### src/rtl/fetch_pkg.sv
// Shared types and constants for the instruction-fetch stage.
package fetch_pkg;

    typedef enum logic [1:0] {
        FETCH = 2'd0,
        WAIT  = 2'd1,
        VALID = 2'd2
    } fetch_state_t;

    localparam logic [31:0] NOP_INSTR = 32'h0000_0000;
    localparam logic [31:0] PC_STEP   = 32'd4;

endpackage

### src/rtl/fetch_unit.sv
// Instruction-fetch stage: holds the PC, issues single-outstanding IMEM requests
// and presents the fetched word (or an all-zero bubble) to the decode register.
module fetch_unit
    import fetch_pkg::*;
#(
    parameter logic [31:0] RESET_PC = 32'h0000_0000
) (
    input  logic         CLK,
    input  logic         RST,
    input  logic         STALL_F,
    input  logic         REDIRECT_E,
    input  logic [31:0]  REDIRECT_ADDR_E,
    output logic         IMEM_REQ,
    output logic [31:0]  IMEM_ADDR,
    input  logic         IMEM_RVALID,
    input  logic [31:0]  IMEM_RDATA,
    output logic [31:0]  instr_F,
    output logic [31:0]  curr_instr_addr_F,
    output logic [31:0]  pc_plus4_F,
    output logic         FETCH_VALID_F,
    output fetch_state_t dbg_state,
    output logic         dbg_kill
);

    fetch_state_t state, state_n;
    logic [31:0]  pc, pc_n;
    logic [31:0]  ibuf, ibuf_n;
    logic         kill, kill_n;
    logic [31:0]  pc_inc;

    // Modulo-2^32 increment: 0xFFFF_FFFC wraps to 0, low bits pass through.
    assign pc_inc = pc + PC_STEP;

    always_ff @(posedge CLK) begin
        if (RST) begin
            state <= FETCH;
            pc    <= RESET_PC;
            ibuf  <= NOP_INSTR;
            kill  <= 1'b0;
        end else begin
            state <= state_n;
            pc    <= pc_n;
            ibuf  <= ibuf_n;
            kill  <= kill_n;
        end
    end

    always_comb begin
        state_n   = state;
        pc_n      = pc;
        ibuf_n    = ibuf;
        kill_n    = kill;
        IMEM_REQ  = 1'b0;
        IMEM_ADDR = pc;
        unique case (state)
            FETCH: begin
                IMEM_REQ = !REDIRECT_E;
                if (REDIRECT_E) pc_n = REDIRECT_ADDR_E;
                else            state_n = WAIT;
            end
            WAIT: begin
                if (IMEM_RVALID) begin
                    if (REDIRECT_E) begin
                        pc_n    = REDIRECT_ADDR_E;
                        kill_n  = 1'b0;
                        state_n = FETCH;
                    end else if (kill) begin
                        kill_n  = 1'b0;
                        state_n = FETCH;
                    end else begin
                        ibuf_n  = IMEM_RDATA;
                        state_n = VALID;
                    end
                end else if (REDIRECT_E) begin
                    // Response still in flight for the old PC: mark it for discard.
                    pc_n   = REDIRECT_ADDR_E;
                    kill_n = 1'b1;
                end
            end
            VALID: begin
                if (REDIRECT_E) begin
                    pc_n    = REDIRECT_ADDR_E;
                    state_n = FETCH;
                end else if (!STALL_F) begin
                    IMEM_REQ  = 1'b1;
                    IMEM_ADDR = pc_inc;
                    pc_n      = pc_inc;
                    state_n   = WAIT;
                end
            end
            default: state_n = FETCH;
        endcase
    end

    // Registered-only decode of the decode-side outputs; zero is the bubble.
    assign FETCH_VALID_F     = (state == VALID);
    assign instr_F           = FETCH_VALID_F ? ibuf   : NOP_INSTR;
    assign curr_instr_addr_F = FETCH_VALID_F ? pc     : 32'h0;
    assign pc_plus4_F        = FETCH_VALID_F ? pc_inc : 32'h0;

    assign dbg_state = state;
    assign dbg_kill  = kill;

endmodule

### config.mk
export PLATFORM = ihp-sg13g2
export DESIGN_NAME = fetch_unit
export DESIGN_NICKNAME = d
export VERILOG_FILES = /design/src/rtl/fetch_pkg.sv /design/src/rtl/fetch_unit.sv
export SDC_FILE = /design/constraint.sdc
export NUM_CORES = 1
export LEC_CHECK = 0
export CAP_MARGIN = 20
export CORE_UTILIZATION = 60
export DETAILED_ROUTE_END_ITERATION = 16
export DONT_BUFFER_PORTS = 1
export GPL_TIMING_DRIVEN = 0
export PLACE_DENSITY_LB_ADDON = 0.15
export RECOVER_POWER = 25
export SLEW_MARGIN = 0
export SYNTH_ARGS = -nofsm -noshare
export SYNTH_HDL_FRONTEND = slang
export SYNTH_SLANG_ARGS = --single-unit
### constraint.sdc
create_clock -name CLK -period 2.4 [get_ports CLK]
set_input_delay 0.36 -clock CLK [delete_from_list [all_inputs] [get_ports CLK]]
set_output_delay 0.36 -clock CLK [all_outputs]
set_load 0.005 [all_outputs]
---- After elaboration in Yosys (flattened, before gate mapping) ----
Index checks and enable logic that the tools add are counted.
cells by class
  add/subtract/negate cells ............... 1
  reduce and logical (&&, ||, !) cells .... 9
  bitwise logic cells ..................... 2
  mux-type cells .......................... 21
  equality and inequality tests ........... 6
operators by type and width
  operator                                                                 count
  32-bit 2-to-1 mux                                                        8
  32-bit case mux with 2 select lines                                      1
  32-bit by 3-bit adder with 32-bit output, second input constant          1
  2-bit 2-to-1 mux                                                         6
  2-bit case mux with 3 select lines                                       1
  1-bit 2-to-1 mux                                                         4
  2-bit inequality test, second input constant                             2
  2-bit AND reduction                                                      2
  4-bit AND reduction                                                      1
  2-bit nonzero test                                                       2
  3-bit inequality test, second input constant                             1
  3-bit AND reduction                                                      1
  2-bit by 1-bit == test with 1-bit output, second input constant          1
  2-bit == test, second input constant                                     1
  2-bit logical NOT                                                        1
  2-bit by 1-bit inequality test with 1-bit output, second input constant  1
  1-bit inverter                                                           2
  1-bit case mux with 2 select lines                                       1
  2-bit OR reduction                                                       1
  1-bit logical NOT                                                        1
word-level totals
  register bits ........................... 67
  output and inout bits ................... 133
  word-level logic and storage cells ...... 43
  input port bits ......................... 69

---- Logic depth before layout (Yosys ltp) ----
Gate-level depths: netlist (run 1).
  word-level depth ........................ 4
  gate-level depth with buffers ........... 9

---- Worst setup path after synthesis (run 1) ----
No wires, ideal clock.
  path type ............................... input -> output
  start point ............................. in STALL_F
  end point ............................... out IMEM_ADDR[26]
  data required time ...................... 2.040 ns
  cell stages on the path ................. 7
  path slack .............................. 0.900 ns
  path buffers ............................ 2
  arrival ................................. 1.140 ns
  cell sequence ........................... buf_1 nand2b_1 nor3_2 buf_4 nand4_1 nor2_1 xnor2_1
between the ends
  word-level cells in the longest chain between the ends .. 3
RTL lines
  item                RTL line          source
  start: declaration  fetch_unit.sv:10  input logic STALL_F,
  32-bit 2-to-1 mux   fetch_unit.sv:84  end else if (!STALL_F) begin
  32-bit 2-to-1 mux   fetch_unit.sv:81  if (REDIRECT_E) begin
  32-bit 2-to-1 mux   fetch_unit.sv:55  unique case (state)
  end: declaration    fetch_unit.sv:14  output logic [31:0] IMEM_ADDR,
No other way between the ends.

---- Worst setup path after layout (run 1) ----
  start point ............................. reg pc[8]
  end point ............................... out pc_plus4_F[26]
between the ends
  word-level cells in the longest chain between the ends .. 2
RTL lines
  item                                      RTL line          source
  start: declaration                        fetch_unit.sv:26  logic [31:0] pc, pc_n;
  start signal: assignment                  fetch_unit.sv:42  pc <= pc_n;
  32-bit by 3-bit adder with 32-bit output  fetch_unit.sv:32  assign pc_inc = pc + PC_STEP;
  32-bit 2-to-1 mux                         fetch_unit.sv:99  assign pc_plus4_F = FETCH_VALID_F ? pc_inc : 32'h0;
  end: declaration                          fetch_unit.sv:19  output logic [31:0] pc_plus4_F,
No other way between the ends.

==> metrics, run 1 <==
CTS tree=done; buffers and inverters on the worst path=6; Iter 0 DRT Violations=506; die height=166 um; gr ovfl total=0; die width=166 um; syn_area_per_cell=13.4 um^2; Root Driver=buf_4; P_leak=371 nW; total number of vias=5866; GR Util All Layers=14.1%; Max Fclk=0.437 GHz; Post-Route Utilization=69.9%; Layout area overhead=14.1%; vias per cell=6.34; sequential fraction of the synthesis area=32.1%; num tapcells=0; fin. max-slew vios=0; routed len/inst=31.3 um; worst setup margin=113 ps; pins over their fanout limit=1; Worst Hold Class=in2reg; Worst-Margin Slew=382 ps; Synth Warn #=1; Worst Setup Start Kind=flop; cells along the critical path=buf_8, buf_1, and3_1, buf_1, and2_2, buf_8, buf_16, buf_2, nand3_1, or3_1, a21oi_1; hold_ws=132 ps; top cell type's share of synthesized area=32.1%; H-Tree Depth=4; Largest stage delay, worst path=190 ps; Final Hold Fails=0; TritonCTS buffer count=17; cts hold-fix bufs=0; Top Family by Delay on Critical Path=buffers and inverters; Crit-path slowest cell=dfrbpq_1; largest cells by area after synthesis=dfrbpq_1, nand2_1, a21oi_1, and2_1, xnor2_1; DIE AREA=27400 um^2; skew final=10.5 ps; I/O pins=202; DP Cell Count=887; Syn Inst Count=763; Starting Density=61.2%; post-route ant nets=0; Seq cells post-synth=67; vias in the first global route=5765; Antenna diodes=0; antenna violations before repair=0; Worst Setup SP=pc[8]; worst reg2reg path startpoint=pc[8]; Worst Setup End Kind=primary output; Relative slew margins=84.7%; fin crit share=95.3%; TritonCTS Sinks=67; Reg2Reg Setup Slack=590 ps; Remaining DRCs=0; pre-CTS setup slack=207 ps; clock-pin slew on the worst setup and hold paths=40 ps; Setup TNS=0 ps; WP data required=2040 ps; WL final=28900 um; kind of critical path=reg2out; Yosys cell types=38; HP Start=IMEM_RDATA[3]; RSZ-0062 raised after global routing=false; Longest Clk Path Bufs=2; DPL Wire Length=23500 um; failing checks=max-fanout violations; CORE AREA=16700 um^2; first-pass GRT wire length=43400 um; Post-Layout Cell Count=925; Max FO, Critical Path=8; worst-skew pair later-pin latency=340 ps; CP Data Arrival Time=1930 ps; Synth area leader=dfrbpq_1; layout cell share with drive strength beyond 1=9.19%; Max Cap Viol=0; Final #Nets=983; final worst path period need=2290 ps; VDD IR max=0.00413 V; IO buf count=0; num rows=34; Final GP Congestion=0.557; largest net degree at the start of global routing=17; # setup viols final=0; first-pass detailed-route iteration total=5; Power Density=237 nW/um^2; status=finished, violations left; synthesized cell area=10200 um^2
-- cell type report --
cell class              instances  area (um^2)
inverters                      11         61.7
multi-input cells             591         5810
tie cells                      67          486
flip-flops and latches         67         3280
fillers                       872         5030
plain buffers                  93         1060
clock buffers                  17          392
clock inverters                13         70.8
repair buffers                 66          515
-- what timing repair did --
item | in CTS | in global routing
hold endpoints to repair | 0 | 0
setup buffers | 3 | 5
endpoints found under the setup margin | 17 | 38
pin swaps | 3 | 3
gates resized for setup | 5 | 10
-- stage by stage --
step / instance area (um^2) / total power, W
floorplan: 10700 / 0.00181
global placement: 10700 / 0.00186
detailed placement: 11100 / 0.00189
CTS: 11600 / 0.00278
global route: 11700 / 0.00287
finish: 11700 / 0.00277
-- final timing paths --
kind | endpoint | cells after the start
setup / recovery | pc_plus4_F[26] | 11
hold / removal | ibuf[3] | 2
setup reg to reg | pc[27] | 12
hold reg to reg | ibuf[27] | 2
-- report_power, final --
group          internal, W  switching, W  total (W)
sequential         0.00156     0.0000164    0.00158
combinational     0.000120      0.000183   0.000303
clock             0.000519      0.000366   0.000885
total              0.00220      0.000565    0.00277
-- state kept, by name, summed over array words and instances, names as in the netlist --
name	flops
dbg_kill	1
dbg_state	2
ibuf	32
pc	32
-- per-layer routing --
layer | part of all wire [%] | wire, um | global-route usage [%]
Metal2 | 48 | 13900 | 35.7
Metal4 | 8.9 | 2570 | 1.91
Metal5 | 0.71 | 205 | 0
Metal3 | 42 | 12200 | 20.9
-- cell families after synthesis --
| group | share of synthesized area, % |
|---|---|
| XOR/XNOR | 8.93 |
| flip-flops | 32.1 |
| AND/OR/NAND/NOR | 33.0 |
| multiplexers | 3.19 |
| buffers and inverters | 11.1 |
| AO/OA/AOI/OAI | 11.6 |
| other | 0.0709 |
-- cell usage in the layout (no fill, tap or decap), types with 6 or more instances in the layout --
master / instances
dfrbpq_1: 67
mux2_1: 18
nor3_1: 35
nand2_1: 108
and4_1: 6
xor2_1: 21
and3_1: 9
nand4_1: 15
buf_1: 103
buf_4: 7
nor2b_1: 11
a21oi_1: 72
nand2b_1: 15
tiehi: 67
nand3_1: 27
and2_1: 68
buf_2: 33
inv_1: 23
buf_8: 31
a221oi_1: 7
xnor2_1: 42
o21ai_1: 29
nor4_1: 6
a21o_1: 10
nor2_1: 68
-- Yosys cell counts (all sizes together) --
cell	n
nand2	110
xor2	21
or4	1
nor4	8
nor2	70
a22oi	4
or3	2
nor2b	11
nand3b	2
tiehi	1
o21ai	29
nand3	27
buf	93
and3	10
or2	4
a21oi	72
and2	69
mux2	18
a21o	10
and4	6
nor3	38
nand4	15
inv	11
dfrbpq	67
xnor2	42
a221oi	7
nand2b	15
Power figures use the tool's default switching activity.
==> inputs of run 2 (changes only) <==
- ABC_AREA: not set -> 1
- SETUP_SLACK_MARGIN: not set -> 0.1
==> run 2 against run 1 <==
  * The run ends with max-fanout violations, negative setup slack unresolved
  * Wire length fell by 2.6%
  * Critical path depth rose by 15
  * Core utilization rose by 14 points
  * Via count rose by 3.5%
==> metrics, run 2 <==
status=finished, violations left; failing checks=max-fanout violations, negative setup slack; WP data required=2040 ps; Max Fclk=0.294 GHz; buffers and inverters on the worst path=17; Worst Setup End Kind=primary output; Logic pwr share=11.7%; vias per cell=6.25; fin. max-slew vios=0; Max FO, Critical Path=3; P_sw=0.000583 W; commonest cells after routing, fill and taps aside=buf_1, o21ai_1, inv_1, nand2_1, nor2_1; TritonCTS buffer count=17; RR Endpoint=pc[15]; Metal3 wire len=11400 um; CTS tree=done; antenna violations before repair=0; skew final=4.30 ps; TritonCTS Sinks=67; Final GP Congestion=0.593; post-route ant nets=0; largest net degree at the start of global routing=17; final worst path period need=3410 ps; Remaining DRCs=0; Max Cap Viol=0; most frequent cells after synthesis=o21ai_1, nand2_1, nor2_1, a21oi_1, inv_1; synthesized cell area=8200 um^2; Worst Setup Start Kind=flop; top cell type's share of synthesized area=40.0%; gr ovfl total=0; first-pass GRT wire length=39000 um; sequential fraction of the synthesis area=40.0%; Starting Density=62.0%; DR WL Metal4=3710 um; DP Cell Count=769; Clk pwr share=30.7%; die width=152 um; total number of vias=6074; Reg2Reg Setup Slack=-1000 ps; hold depth=2; Iter 0 DRT Violations=593; worst r2r path cells=33; VDD IR max=0.00656 V; Synth Warn #=1; fin crit share=142%; DPL Wire Length=18500 um; CORE AREA=13200 um^2; Worst Hold Class=in2reg; pins over their fanout limit=1; H-Tree Depth=4; Int Pwr=0.00221 W; Yosys cell types=24; DIE AREA=23100 um^2; wire length on Metal2=12900 um; P_leak=200 nW; # setup viols final=63; Syn Inst Count=655; CP most frequent cell=buf_1; pre-CTS setup slack=-1050 ps; Worst-Margin Slew=422 ps; sw frac=20.9%; HP Start=IMEM_RDATA[20]; Pwr Total=0.00279 W; Worst Hold End=ibuf[20]; hold_ws=172 ps; routed len/inst=29.0 um; Seq cells post-synth=67; kind of critical path=reg2out; Final Hold Fails=0; Power Density=251 nW/um^2; Primary FF master, synth=dfrbpq_1; layout cell share with drive strength beyond 1=12.7%; GR Util All Layers=14.9%; Longest Clk Path Bufs=2; I/O pins=202; WL final=28200 um; Final #Nets=1030; largest cells by area after synthesis=dfrbpq_1, o21ai_1, nand2_1, nor2_1, a21oi_1; clock-pin slew on the worst setup and hold paths=30 ps; RSZ-0062 raised after global routing=true; die height=152 um; sequential share of power=57.6%; num rows=30; worst setup margin=-1010 ps; Post-Route Utilization=84.1%; Crit-path slowest cell=nand4_1; Antenna diodes=0; Synth area leader=dfrbpq_1; vias in the first global route=5436; Top Family by Delay on Critical Path=buffers and inverters; cell with the most instances after synthesis=o21ai_1; Root Driver=buf_4; num tapcells=0; worst reg2reg path startpoint=pc[4]; syn_area_per_cell=12.5 um^2; Relative slew margins=83.2%; Post-Layout Cell Count=972; first-pass detailed-route iteration total=5; worst-skew pair later-pin latency=330 ps; CP Data Arrival Time=3050 ps; IO buf count=0; Largest stage delay, worst path=200 ps; Layout area overhead=35.7%; commonest non-fill, non-tap cell in the layout=buf_1
run 2: cell count changes after synthesis, moves of 29 or more:
cell     before  now
inv_1        10   71
o21ai_1      29  108
and2_1       68    0
nor2_1       68   98
buf_2        30    1
nor3_1       36    3
run 2: metal layers:
metal,vias to the layer above,part of all wire (%),track usage (%)
Metal2,2803,46,38.1
Metal5,-,0.44,0
Metal1,2762,-,-
Metal4,10,13,2.02
Metal3,499,41,21.8
run 2: power groups by stage:
| stage | logic [W] | registers, W | clock network, W |
|---|---|---|---|
| 6_report | 0.000326 | 0.00161 | 0.000858 |
| 5_1_grt | 0.000357 | 0.00161 | 0.000916 |
| 4_1_cts | 0.000280 | 0.00160 | 0.000862 |
| 3_5_place_dp | 0.000247 | 0.00162 | 0 |
| 3_3_place_gp | 0.000224 | 0.00162 | 0 |
| 2_1_floorplan | 0.000176 | 0.00161 | 0 |
run 2: worst max-delay path by stage:
stage | start | end | depth (start not counted)
detailed placement | pc[4] | IMEM_ADDR[31] | 16
global route | pc[4] | IMEM_ADDR[16] | 26
floorplan | pc[3] | IMEM_ADDR[31] | 16
finish | pc[4] | IMEM_ADDR[15] | 26
global placement | pc[2] | IMEM_ADDR[31] | 16
CTS | pc[2] | IMEM_ADDR[30] | 18
run 2: repair_timing:
item                                    in CTS  in global routing
setup buffers                              128                 44
gates resized for setup                     34                 64
pin swaps                                   21                 33
endpoints found under the setup margin      96                105
hold buffers                                 0                  0
endpoints found under the hold margin        0                  0
run 2: worst reg2reg max path: cells and delay by family, from the launching register on:
kind	cells	stage delay, ps
AO/OA/AOI/OAI	2	350
XOR/XNOR	1	120
buffers and inverters	24	1720
AND/OR/NAND/NOR	6	870
flip-flops	1	190
run 2: cell families (layout without fill, tap and decap cells):
group	Yosys count	after routing	share of synthesized area (%)
other	1	67	0.0885
AOI/OAI and AO/OA	207	207	24.7
and+or+nand+nor	235	235	22.3
buffers and inverters	128	379	9.87
DFF	67	67	40.0
xor gates and xnor gates	16	16	2.83
muxes	1	1	0.221
run 2: through the flow:
step	setup TNS (ps)	instance area [um^2]
2_1_floorplan	-5080	8690
3_3_place_gp	-18370	8690
3_5_place_dp	-21220	9040
4_1_cts	-23160	10500
5_1_grt	-56860	11100
6_report	-41510	11100
run 2: area by class of cell:
class	count	area (um^2)
Buffer	57	423
Clock buffer	17	392
Clock inverter	13	70.8
Fill cell	525	2100
Inverter	71	386
Multi-Input combinational cell	459	4280
Sequential cell	67	3290
Tie cell	67	486
Timing Repair Buffer	221	1800
==> inputs of run 3 (changes only) <==
- CORE_UTILIZATION: 60 -> 48
==> run 3 against run 2 <==
  * The flow still finishes with violations (max-fanout violations, negative setup slack)
  * Final cell count increased by 4.3%
  * Register-to-register slack about the same
  * Critical path depth rose by 6
  * Sequential power is essentially flat
==> metrics, run 3 (synthesis gave the netlist of run 2 again) <==
antenna violations before repair=0; cts hold-fix bufs=0; Max Fclk=0.287 GHz; num rows=34; vias in the first global route=5415; kind of critical path=reg2out; first-pass GRT wire length=39300 um; first-pass detailed-route iteration total=4; CP Data Arrival Time=3120 ps; Worst Setup Start Kind=flop; die height=166 um; Layout area overhead=39.8%; Iter 0 DRT Violations=531; IO buf count=0; Worst-Margin Slew=263 ps; RSZ-0062 raised after global routing=true; Int Pwr=0.00221 W; Final #Nets=1072; Clk pwr share=31.2%; WL final=28600 um; Final Hold Fails=0; TritonCTS Sinks=67; layout cell share with drive strength beyond 1=14.5%; I/O pins=202; P_sw=0.000591 W; DR WL Metal4=3900 um; clock-pin slew on the worst setup and hold paths=30 ps; commonest cells after routing, fill and taps aside=buf_1, o21ai_1, inv_1, nand2_1; P_leak=378 nW; Largest stage delay, worst path=190 ps; H-Tree Depth=4; failing checks=max-fanout violations, negative setup slack; sw frac=21.1%; vias per cell=6.01; largest net degree at the start of global routing=17; routed len/inst=28.2 um; worst setup margin=-1080 ps; CTS tree=done; Remaining DRCs=0; num tapcells=0; CORE AREA=16700 um^2; Max FO, Critical Path=3; fin crit share=145%; Root Driver=buf_4; design area=11500 um^2; # setup viols final=79; status=finished, violations left; post-route ant nets=0; worst-skew pair later-pin latency=330 ps; Antenna diodes=0; pins over their fanout limit=1; DPL Wire Length=19200 um; WP data required=2040 ps; skew final=5.10 ps; Longest Clk Path Bufs=2; Final GP Congestion=0.576; fin. max-slew vios=0; sequential share of power=57.4%; Power Density=244 nW/um^2; Relative slew margins=89.5%; Setup TNS=-46740 ps; total number of vias=6090; commonest non-fill, non-tap cell in the layout=buf_1; Crit-path slowest cell=dfrbpq_2; CP most frequent cell=buf_1; VDD IR max=0.00595 V; Worst Setup End Kind=primary output; DIE AREA=27500 um^2; pre-CTS setup slack=-1130 ps; wire length on Metal2=13200 um; gr ovfl total=0; Logic pwr share=11.4%; Metal3 wire len=11300 um; die width=166 um; final worst path period need=3480 ps; GR Util All Layers=12.7%; placed cell areas=9040 um^2; Max Cap Viol=0; Worst Hold Class=in2reg; TritonCTS buffer count=17; Starting Density=49.1%
==> run 3: critical path: cells and delay by family (launching register included) <==
kind            cells  cell delay [ps]
simple gates        3              290
buf+inv            26             1940
compound gates      2              270
flops               1              190
xor+xnor            1              100
==> run 3: layer usage <==
layer   GRT usage, %  up-vias  part of all wire [%]
Metal5             0        -                  0.57
Metal4          1.63       17                    14
Metal3          18.3      485                    40
Metal2          32.9     2739                    46
Metal1             -     2849                     -
==> run 3: repair_timing <==
action	in CTS	in global routing
gates resized for setup	29	90
setup buffers	134	80
setup endpoints to repair	97	104
pin swaps	18	36
==> run 3: layout make-up <==
cell class | instances | area [um^2]
Buffer | 57 | 430
Sequential cell | 67 | 3290
Clock buffer | 17 | 392
Clock inverter | 13 | 70.8
Inverter | 71 | 386
Fill cell | 901 | 5250
Multi-Input combinational cell | 459 | 4300
Timing Repair Buffer | 263 | 2120
Tie cell | 67 | 486
==> run 3: metrics by stage <==
stage	power (W)	std cells	hold slack, ps	utilization (%)
3_5_place_dp	0.00187	770	284	54.1
3_3_place_gp	0.00185	721	279	52.0
4_1_cts	0.00276	934	151	63.3
2_1_floorplan	0.00179	721	269	-
5_1_grt	0.00290	1014	140	68.6
6_report	0.00280	1014	169	68.6
==> run 3: path summary, 6_finish.rpt <==
check	cells after the start	to	start	slack (ps)
max	32	IMEM_ADDR[7]	pc[4]	-1080
min	2	ibuf[6]	IMEM_RDATA[6]	170
max reg2reg	41	pc[6]	pc[4]	-990
min reg2reg	2	ibuf[19]	ibuf[19]	290
==> run 3: power by group through the flow <==
stage,Clock (W),Sequential (W),Combinational (W)
2_1_floorplan,0,0.00161,0.000176
3_3_place_gp,0,0.00162,0.000228
3_5_place_dp,0,0.00162,0.000249
4_1_cts,0.000881,0.00160,0.000278
5_1_grt,0.000936,0.00161,0.000353
6_report,0.000873,0.00161,0.000320
